<file path="config.mk">
export PLATFORM = ihp-sg13g2
export DESIGN_NAME = cim_psum_reader
export DESIGN_NICKNAME = d
export VERILOG_FILES = /design/src/rtl/cim_pkg.sv /design/src/rtl/dff.sv /design/src/rtl/cim_psum_reader.sv
export SDC_FILE = /design/constraint.sdc
export NUM_CORES = 1
export LEC_CHECK = 0
export BUFFER_PORTS_ARGS = -buffer_cell sg13g2_buf_2
export CAP_MARGIN = 20
export CORE_MARGIN = 30
export CORE_UTILIZATION = 49
export DETAILED_ROUTE_END_ITERATION = 6
export GPL_TIMING_DRIVEN = 1
export PLACE_DENSITY = 0.78
export SLEW_MARGIN = 10
export SYNTH_ARGS = -nofsm -noshare
export SYNTH_HDL_FRONTEND = slang
export SYNTH_SLANG_ARGS = --single-unit
</file>
<file path="constraint.sdc">
create_clock -name clk -period 1.02 [get_ports clk]
set_input_delay 0.102 -clock clk [delete_from_list [all_inputs] [get_ports clk]]
set_output_delay 0.102 -clock clk [all_outputs]
set_load 0.02 [all_outputs]
</file>
<file path="src/rtl/cim_pkg.sv">
// rtl/cim_pkg.sv - shared types, default widths and sign-extension helper for the CiM readout path
package cim_pkg;

    // Reader FSM: IDLE waits for a macro word, STREAM emits one column per beat.
    typedef enum logic {
        ST_IDLE   = 1'b0,
        ST_STREAM = 1'b1
    } reader_state_e;

    localparam int DEF_PSUM_W = 12;
    localparam int DEF_OUT_W  = 16;

    // Widest value the helper handles; callers narrow the result with a size cast.
    localparam int SEXT_W = 64;

    // Sign-extend the low 'width' bits of val to SEXT_W bits.
    // Shift the sign bit to the MSB, then arithmetic-shift back down.
    function automatic logic [SEXT_W-1:0] sign_extend(input logic [SEXT_W-1:0] val,
                                                      input int unsigned        width);
        logic signed [SEXT_W-1:0] tmp;
        tmp = $signed(val << (SEXT_W - width));
        return $unsigned(tmp >>> (SEXT_W - width));
    endfunction

endpackage

</file>
<file path="src/rtl/dff.sv">
// rtl/dff.sv - enabled register with asynchronous active-low reset to zero
module dff #(
    parameter int WIDTH = 1
) (
    input  logic             clk,
    input  logic             rst_n_i,
    input  logic             en_i,
    input  logic [WIDTH-1:0] d_i,
    output logic [WIDTH-1:0] q_o
);

    // Load d_i only when enabled; otherwise hold.
    always_ff @(posedge clk or negedge rst_n_i) begin
        if (!rst_n_i) begin
            q_o <= '0;
        end else if (en_i) begin
            q_o <= d_i;
        end
    end

endmodule

</file>
<file path="src/rtl/cim_psum_reader.sv">
// rtl/cim_psum_reader.sv - captures a wide partial-sum word and streams it out one column per beat
module cim_psum_reader
    import cim_pkg::*;
#(
    parameter  int NUM_COL = 8,
    parameter  int PSUM_W  = DEF_PSUM_W,
    parameter  int OUT_W   = DEF_OUT_W,
    localparam int IDX_W   = $clog2(NUM_COL)
) (
    input  logic                      clk,
    input  logic                      rst_n_i,
    input  logic                      clear_i,
    input  logic                      psum_valid_i,
    output logic                      psum_ready_o,
    input  logic [NUM_COL*PSUM_W-1:0] psum_i,
    output logic                      out_valid_o,
    input  logic                      out_ready_i,
    output logic [OUT_W-1:0]          out_data_o,
    output logic [IDX_W-1:0]          out_idx_o,
    output logic                      out_last_o,
    output logic                      busy_o
);

    localparam logic [IDX_W-1:0] LAST_IDX = IDX_W'(NUM_COL - 1);

    reader_state_e             state_q;
    logic [IDX_W-1:0]          cnt_q;
    logic [NUM_COL*PSUM_W-1:0] capture_q;
    logic [PSUM_W-1:0]         cols [NUM_COL];

    logic accept;
    logic beat;

    // Valid, index and last come straight from state/counter registers, so they
    // cannot change while a beat is stalled by out_ready_i.
    assign out_valid_o = (state_q == ST_STREAM);
    assign busy_o      = out_valid_o;
    assign out_idx_o   = cnt_q;
    assign out_last_o  = out_valid_o && (cnt_q == LAST_IDX);
    assign beat        = out_valid_o && out_ready_i;

    // Ready also opens on the final beat so consecutive words stream without a bubble.
    assign psum_ready_o = !clear_i && ((state_q == ST_IDLE) || (beat && out_last_o));
    assign accept       = psum_valid_i && psum_ready_o;

    // Capture register: only an accepted word may overwrite it; clear leaves it intact.
    dff #(
        .WIDTH (NUM_COL*PSUM_W)
    ) u_capture (
        .clk     (clk),
        .rst_n_i (rst_n_i),
        .en_i    (accept),
        .d_i     (psum_i),
        .q_o     (capture_q)
    );

    // Split the captured word into per-column slices for the output mux.
    for (genvar c = 0; c < NUM_COL; c++) begin : g_cols
        assign cols[c] = capture_q[c*PSUM_W +: PSUM_W];
    end

    // Column mux with sign extension; in IDLE this still reflects registered state, never X.
    assign out_data_o = OUT_W'(sign_extend({{(SEXT_W-PSUM_W){1'b0}}, cols[cnt_q]}, PSUM_W));

    // Reader FSM and column counter; clear wins over accept and beat.
    always_ff @(posedge clk or negedge rst_n_i) begin
        if (!rst_n_i) begin
            state_q <= ST_IDLE;
            cnt_q   <= '0;
        end else if (clear_i) begin
            state_q <= ST_IDLE;
            cnt_q   <= '0;
        end else if (state_q == ST_IDLE) begin
            if (accept) begin
                state_q <= ST_STREAM;
                cnt_q   <= '0;
            end
        end else if (beat) begin
            if (out_last_o) begin
                // A word accepted on the last beat reloads; otherwise drop back to idle.
                cnt_q <= '0;
                if (!accept) begin
                    state_q <= ST_IDLE;
                end
            end else begin
                cnt_q <= cnt_q + IDX_W'(1);
            end
        end
    end

endmodule

</file>
==> metrics, run 1 <==
pin count of the biggest net entering global routing=17; synthesized area=roughly 0.0085 mm2; first-pass GRT wire length=30,400 um; all-layer global routing usage=under 10%; reg2reg start=out_idx_o[2]; final global-route overflow total=0; Slew @ Worst Pin=approximately 230 ps; number of max-cap violations=0; Sink Count=100; Reg2Reg Depth=7; Routed WL=around 21,000 um; sequential area share after synthesis=a little under three fifths; kind of critical path=reg -> out; crit start category=flip-flop; Syn Inst Count=280; top cells by area, synth=dfrbpq_1 58%, mux2_1 23%, mux4_1 11%, buf_16 3.2%, buf_8 1.7%; fin worst setup slack=-309 ps; area leader, netlist=dfrbpq_1; FMAX=approximately 750 MHz; Tot Pwr=10,500 uW; RSZ-0062 raised after global routing=yes; power per cell area=around 800 mW/mm2; final setup fails=114; CTS tree=done; Worst-Skew Late Latency=340 ps; layout net count=approximately 670; core area=between 0.015 and 0.02 mm2; CTS Buffer Depth=2; fin. max-slew vios=0; Total Neg Setup Slack=-13,360 ps; CTS clk-pin slew, worst paths=approximately 40 ps; DP HPWL=roughly 14,000 um; vias per cell=around 6; final cell count without fillers=roughly 580; Port Buffer Count=roughly 120; Mean Syn Cell Area=between 30 and 40 um2; vias in the first global route=roughly 3,800; fin crit share=130%; worst ir drop on vdd=21.4 mV; chip width=~190 um; DP Worst Slack=-83.9 ps; reg2reg end=u_capture.q_o[83]; placed insts=435; top cell type's share of synthesized area=57.6%; relative slew slack=90.6%; Ports=around 120; most common cell in the netlist=mux2_1; Leakage=about 0.40 uW; routed length per instance=36.0 um; DR iter-0 viols=roughly 130; DRC=0; Die Area=0.0368 mm2; Layout area overhead=53.5%; # Taps=0; final critical-path required period=about 1300 ps; post-layout util=roughly 78%; Primary FF master, synth=dfrbpq_1; status=finished with violations; Worst Hold Class=in -> async; crit path DAT=between 1000 and 1500 ps; max-fanout violation count=1; crit end category=primary output; die height=~190 um; synthesized flop and latch total=100; initial antenna violation count=0; Synth Warn #=1; H-tree levels=4; Data required, critical path=roughly 900 ps; number of inserted diodes=0; CP max FO=7; DR vias=3,368; Final GP Congestion=between 0.5 and 0.6; Netlist cell types=21; # rows=34; Num CTS Buffers=17; Worst Skew=4.77 ps; share of layout cells above drive strength 1=around a third; CTS root buf=buf_4; Initial Utilization=about half; Post-Syn Nets=roughly 380; leading cell types by count after synthesis=108 x mux2_1, 100 x dfrbpq_1, 24 x mux4_1, 10 x buf_1; DR pass1 iterations=4; violated checks=fanout limit, setup timing; DRT antenna net count=0; r2r setup slk=-120 ps; Final Hold Viols=0
-- cells in the final DEF (no fill, tap or decap) --
cell type	Yosys	final
buf_8	6	34
mux4_1	24	24
dfrbpq_1	100	98
mux2_2	0	2
inv_1	1	13
buf_16	6	27
nand2b_1	2	2
a21oi_2	1	3
and4_1	1	1
o21ai_1	1	1
nand4_1	2	2
nor2_1	3	3
a21oi_1	4	2
nand3_1	2	2
nor2b_1	1	1
dfrbpq_2	0	2
nand2_1	2	2
buf_1	10	20
a221oi_1	1	1
dlygate4sd3_1	0	97
buf_4	0	5
buf_2	3	127
mux2_1	108	106
nand3b_1	1	1
or2_1	1	1
-- timing repair --
item | in CTS | in global routing
setup buffers | 10 | 3
hold buffers | 97 | 0
resized for setup | 54 | 22
pin swaps | 3 | 0
hold endpoints to repair | 97 | 0
gates cloned | 0 | 0
setup endpoints to repair | 107 | 115
-- registers in the layout (all words and copies together), names as in the netlist --
| register | cells |
|---|---|
| u_capture.q_o | 96 |
| out_idx_o | 3 |
| busy_o | 1 |
-- through the flow --
| step | instance area [um2] | hold WS, ps |
|---|---|---|
| finish | 13100 | 46.8 |
| global route | 13100 | 20.5 |
| CTS | 12800 | 24.6 |
| detailed placement | 9890 | 291 |
| global placement | 9890 | 284 |
| floorplan | 8530 | 155 |
-- area by class of cell --
type	instances	area, um2
repair buffers	290	4570
clock inverters	12	65.3
multi-input cells	154	3100
clock buffers	20	414
fillers	570	3780
inverters	1	5.44
flip-flops and latches	100	4900
-- cells by family after synthesis --
kind of cell    synth area share (%)
mux                             33.8
flops                           57.6
buf+inv                         6.10
simple gates                    1.64
compound gates                 0.875
-- per-layer routing --
layer | global-route usage (%) | share of wire [%] | up-vias | wire length [um]
Metal3 | 11.4 | 42 | 40 | 8650
Metal1 | - | - | 1740 | -
Metal5 | 0 | 0 | - | 0
Metal4 | 0 | 1.0 | 0 | 218
Metal2 | 20.0 | 57 | 1588 | 11900
-- power by group --
group / internal, uW / switching, uW / total, uW
registers: 6140 / 276 / 6410
clock network: 1250 / 1000 / 2260
logic: 1230 / 596 / 1830
-- critical path, cell delays in order (launching register included) --
cell	delay, ps
dfrbpq_2	210
buf_16	90
buf_8	70
mux4_1	220
mux2_2	180
buf_2	120
-- how the worst max path moves through the flow --
| stage | from | to | depth (start not counted) |
|---|---|---|---|
| after floorplan | out_idx_o[2] | u_capture.q_o[24] | 7 |
| after global placement | out_idx_o[2] | u_capture.q_o[71] | 5 |
| after detailed placement | out_idx_o[0] | u_capture.q_o[57] | 5 |
| after CTS | out_idx_o[0] | out_data_o[9] | 5 |
| after global routing | out_idx_o[0] | out_data_o[9] | 5 |
| final | out_idx_o[0] | out_data_o[12] | 5 |
Note: power is estimated with default switching activity, not from simulation.
==> run 2, diff against run 1 <==
Settings changed: CELL_PAD_IN_SITES_DETAIL_PLACEMENT from default to 1, CELL_PAD_IN_SITES_GLOBAL_PLACEMENT from default to 1, CORE_UTILIZATION 49 to 41, PLACE_DENSITY 0.78 to default, PLACE_DENSITY_LB_ADDON from default to 0.1.
==> run 2 against run 1 <==
Sequential share of layout area down 0.87 points. The run still ends with fanout limit, setup timing unresolved. Critical path type unchanged. Sequential power hardly changed. Clock power is 59% higher. Global-route usage shrank 1.0 points. Largest cell class unchanged.
==> metrics, run 2 (synthesized netlist as in run 1, its figures left out) <==
all-layer global routing usage=6.58% (-1.0 points); CP max FO=5 (-2); crit start category=flip-flop; placed cell area=0.00988 mm2 (about the same); worst ir drop on vdd=7.62 mV (-64%); Final GP Congestion=0.550 (-4.8%); Routed WL=21,000 um (+0.90%); die height=204 um (+6.4%); Max stage delay on crit path=230 ps (about the same); Top reg by flops=u_capture.q_o; number of max-cap violations=0 (unchanged); reg2reg start=out_idx_o[0]; Layout area overhead=57.1%; # Taps=0 (unchanged); fin worst setup slack=-295 ps (+14.8 ps); DR iter-0 viols=149 (+12%); fin. max-slew vios=0 (unchanged); vias in the first global route=3,819 (+0.71%); fin crit share=129% (-1.4 points); # rows=38 (+12%); Tot Pwr=11,800 uW (+13%); DR vias=3,310 (-1.7%); Final Hold Viols=0 (unchanged); crit end category=primary output; DP Worst Slack=-87.2 ps (-3.28 ps); final critical-path required period=1310 ps (-14.8 ps); Leakage=0.572 uW (+42%); power per cell area=884 mW/mm2 (+10%); CTS Buffer Depth=2 (unchanged); Die Area=0.0416 mm2 (+13%); DRC=0 (unchanged); Total Neg Setup Slack=-14,740 ps (-1370 ps); violated checks=fanout limit, setup timing; Ports=124 (unchanged); DR WL Metal3=8670 um (+0.18%); number of flip-flops under the largest register name=96 (unchanged); status=finished with violations; CP Cell Sequence=buf_8 > buf_16 > mux4_1 > mux2_2 > buf_2; most common cell after layout, fill and taps aside=buf_2; final global-route overflow total=0 (unchanged); layout net count=670 (+0.75%); H-tree levels=4 (unchanged); routed length per instance=36.2 um (+0.55%); Metal4 routed wirelength=242 um (+11%); Worst Skew=4.87 ps (+0.104 ps); DP HPWL=15,000 um (+5.0%); CTS root buf=buf_8; Sink Count=100 (unchanged); DR pass1 iterations=4 (unchanged); core area=0.0206 mm2 (+22%); Worst Hold Class=in -> reg; first-pass GRT wire length=29,900 um (-1.9%); initial antenna violation count=0 (unchanged); pin count of the biggest net entering global routing=17 (unchanged); Port Buffer Count=123 (unchanged); number of inserted diodes=0 (unchanged); Slew @ Worst Pin=228 ps (-6.44 ps); crit path DAT=1210 ps (-20 ps); RSZ-0062 raised after global routing=yes; FMAX=761 MHz (+1.1%); most frequent cells in the layout=128 x buf_2, 106 x mux2_1, 98 x dfrbpq_1; CP Launch Point=out_idx_o[0]; Final Instance Area=0.0134 mm2 (+2.4%); final setup fails=114 (unchanged); chip width=204 um (+6.4%); Metal2 WL=12,100 um (+1.2%); Min Hold Slack=10.9 ps (-35.9 ps); hold path startpoint=psum_i[18]; slowest library cell on the worst path=mux4_1; vias per cell=5.72 (-2.1%); relative slew slack=90.9% (+0.26 points); Worst-Skew Late Latency=300 ps (-40 ps); share of layout cells above drive strength 1=35.1% (+0.40 points); Num CTS Buffers=17 (unchanged); CTS tree=done; kind of critical path=reg -> out; max-fanout violation count=1 (unchanged); Initial Utilization=41.3% (-9.2 points); Data required, critical path=920 ps (about the same); DRT antenna net count=0 (unchanged); CTS clk-pin slew, worst paths=30 ps (about the same)
-- run 2: cell count changes in the layout (fill, tap and decap cells not counted), sizes merged --
cell / before / now
buf: 213 / 219
dlygate4sd3: 97 / 93
-- run 2: path summary, 6_finish.rpt --
check / to / slack (ps) / cells past startpoint
max in group asynchronous: u_capture.q_o[93] / 480 / 4
setup / recovery: out_data_o[14] / -290 / 5
min in group asynchronous: u_capture.q_o[90] / 50 / 1
hold / removal: u_capture.q_o[18] / 10 / 2
setup reg to reg: u_capture.q_o[75] / -140 / 7
hold reg to reg: u_capture.q_o[57] / 320 / 1
-- run 2: power by group --
group          switching, uW  internal (uW)
Clock                   1210           2380
Sequential               247           6150
Combinational            578           1250
Total                   2040           9780
-- run 2: layout make-up --
type                       instances  area [um2]
timing repair buffer             295        4550
multi-input combinational        154        3100
clock buffer                      17         749
sequential                       100        4900
clock inverter                    12        65.3
fill                            1040        7250
inverter                           1        5.44
-- run 2: what timing repair did --
action | 4_1_cts | 5_1_grt
gates resized for setup | 43 | 42
pin swaps | 4 | 1
setup endpoints to repair | 99 | 114
endpoints found under the hold margin | 87 | 6
hold buffers | 87 | 6
setup buffers | 14 | 6
-- run 2: routing by layer --
layer | part of all wire, % | up-vias | GRT usage [%]
Metal1 | - | 1747 | -
Metal4 | 1.2 | 0 | 0
Metal3 | 41 | 33 | 10.5
Metal2 | 58 | 1530 | 16.5
Metal5 | 0 | - | 0
-- run 2: worst max-delay path, delay by kind of cell (launching register included) --
| kind | cells | cell delay [ps] |
|---|---|---|
| buffers and inverters | 3 | 290 |
| multiplexers | 2 | 410 |
| flip-flops | 1 | 210 |
-- run 2: per-stage QoR --
step,std cells,util [%]
final,579,64.8
after global routing,579,64.8
after CTS,567,61.6
after detailed placement,437,47.9
after global placement,436,47.9
after floorplan,280,-
==> run 3, diff against run 2 <==
Settings changed: PLACE_DENSITY from default to 0.73, PLACE_DENSITY_LB_ADDON 0.1 to default.
==> run 3 against run 2 <==
The flow still finishes with violations (fanout limit, setup timing). Worst setup slack worse by 15 ps. Sequential power barely moved. Global-route usage grew 0.20 points. Largest cell class unchanged. Largest power group unchanged.
==> metrics, run 3 (synthesized netlist as in run 1, its figures left out) <==
Metal4 usage=0% (unchanged); Min Hold Slack=10.3 ps (-0.627 ps); Worst Skew=2.26 ps (-2.61 ps); fin. max-slew vios=0 (unchanged); FF/Latch Area=0.00490 mm2 (unchanged); CP Cell Sequence=buf_8 > buf_16 > mux4_1 > mux2_2 > buf_2; final setup fails=113 (-0.88%); final global-route overflow total=0 (unchanged); CTS root buf=buf_8; RSZ-0062 raised after global routing=yes; Worst-Skew Late Latency=300 ps (about the same); max-fanout violation count=1 (unchanged); violated checks=fanout limit, setup timing; Max stage delay on crit path=240 ps (about the same); Total Neg Setup Slack=-15,470 ps (-732 ps); most common cell after layout, fill and taps aside=buf_2; Leakage=0.572 uW (about the same); pin count of the biggest net entering global routing=17 (unchanged); fin crit share=130% (+1.5 points); Die Area=0.0416 mm2 (unchanged); multi-input logic area=0.00310 mm2 (about the same); DP HPWL=14,900 um (-0.94%); kind of critical path=reg -> out; final critical-path required period=1330 ps (+15.1 ps); status=finished with violations; Final Hold Viols=0 (unchanged); filler cell count=1,089 (+4.7%); DR iter-0 viols=119 (-20%); CTS Buffer Depth=2 (unchanged); CP max FO=8 (+3); FMAX=752 MHz (-1.1%); Num CTS Buffers=17 (unchanged); Routed WL=20,900 um (-0.26%); crit path DAT=1230 ps (+20 ps); die height=204 um (unchanged); Final GP Congestion=0.558 (+1.5%); number of inserted diodes=0 (unchanged); first-pass GRT wire length=31,100 um (+4.0%); Initial Utilization=41.3% (unchanged); CTS clk-pin slew, worst paths=30 ps (about the same); crit start category=flip-flop; layout net count=666 (-0.60%); Final Instance Area=0.0132 mm2 (-1.5%); most frequent cells in the layout=126 x buf_2, 107 x mux2_1, 98 x dfrbpq_1; power per cell area=894 mW/mm2 (+1.1%); # Taps=0 (unchanged); crit end category=primary output; Worst Hold Class=in -> reg; relative slew slack=90.4% (-0.52 points); busiest grt layer=Metal2; Sink Count=100 (unchanged); Ports=124 (unchanged); number of max-cap violations=0 (unchanged); Layout area overhead=54.8%; chip width=204 um (unchanged); # rows=38 (unchanged); initial antenna violation count=0 (unchanged); vias in the first global route=3,790 (-0.76%); Metal3 usage=10.5% (+0.049 points); all-layer global routing usage=6.79% (+0.20 points); fin worst setup slack=-310 ps (-15.1 ps); DRT antenna net count=0 (unchanged); CTS tree=done; number of flip-flops under the largest register name=96 (unchanged); Top reg by flops=u_capture.q_o; Slew @ Worst Pin=241 ps (+13.0 ps); share of layout cells above drive strength 1=34.8% (-0.28 points); routed length per instance=36.4 um (+0.44%); H-tree levels=4 (unchanged); core area=0.0206 mm2 (unchanged); placed cell area=0.0100 mm2 (+1.2%); worst ir drop on vdd=11.1 mV (+46%); slowest library cell on the worst path=mux4_1; DRC=0 (unchanged); Port Buffer Count=123 (unchanged); Data required, critical path=920 ps (about the same); Metal2 usage in global routing=17.4% (+0.86 points); vias per cell=5.67 (-0.80%); DR vias=3,261 (-1.5%); DR pass1 iterations=4 (unchanged)
==> run 3: cell types whose count changed in the layout (fill, tap and decap cells not counted), sizes merged <==
cell / delta
buf: -7
dlygate4sd3: +3
==> run 3: timing repair <==
| action | 4_1_cts | 5_1_grt |
|---|---|---|
| gates resized for setup | 38 | 16 |
| pin swaps | 3 | 2 |
| hold buffers | 92 | 4 |
| endpoints found under the setup margin | 105 | 118 |
| endpoints found under the hold margin | 94 | 4 |
| setup buffers | 8 | 8 |
==> run 3: worst paths after layout <==
| path | startpoint | end | slack, ps | cells after the start |
|---|---|---|---|---|
| hold reg to reg | u_capture.q_o[85] | u_capture.q_o[85] | 320 | 1 |
| setup / recovery | out_idx_o[0] | out_data_o[14] | -310 | 5 |
| hold / removal | psum_i[95] | u_capture.q_o[95] | 10 | 2 |
| min in group asynchronous | rst_n_i | u_capture.q_o[81] | 70 | 1 |
| setup reg to reg | out_idx_o[0] | u_capture.q_o[33] | -150 | 6 |
| max in group asynchronous | rst_n_i | u_capture.q_o[90] | 410 | 5 |
==> run 3: cell type report <==
class,count,area share (%)
sequential,100,37.2
timing repair buffer,291,33.0
multi-input combinational,154,23.5
clock buffer,17,5.69
clock inverter,12,0.496
inverter,1,0.0414
==> run 3: critical path, delay by kind of cell, from the launching register on <==
family                 cells  cell delay [ps]
DFF                        1              200
muxes                      2              440
buffers and inverters      3              300
==> run 3: power by group <==
part / internal, uW / total (uW) / switching [uW]
combinational: 1220 / 1800 / 584
sequential: 6150 / 6410 / 259
clock: 2380 / 3560 / 1180
total: 9740 / 11800 / 2020
==> run 3: metal layers <==
metal | vias up | wire, um
Metal5 | - | 0
Metal4 | 0 | 36
Metal3 | 10 | 8850
Metal2 | 1519 | 12000
Metal1 | 1732 | -
==> run 3: metrics by stage <==
| stage | worst slack, ps | std cells | total power, uW | utilization (%) |
|---|---|---|---|---|
| 5_1_grt | -378 | 575 | 12100 | 63.9 |
| 3_5_place_dp | -45.7 | 435 | 7810 | 48.5 |
| 6_report | -310 | 575 | 11800 | 63.9 |
| 3_3_place_gp | -18.7 | 434 | 7760 | 48.5 |
| 2_1_floorplan | -115 | 280 | 7240 | - |
| 4_1_cts | -304 | 564 | 11700 | 62.8 |
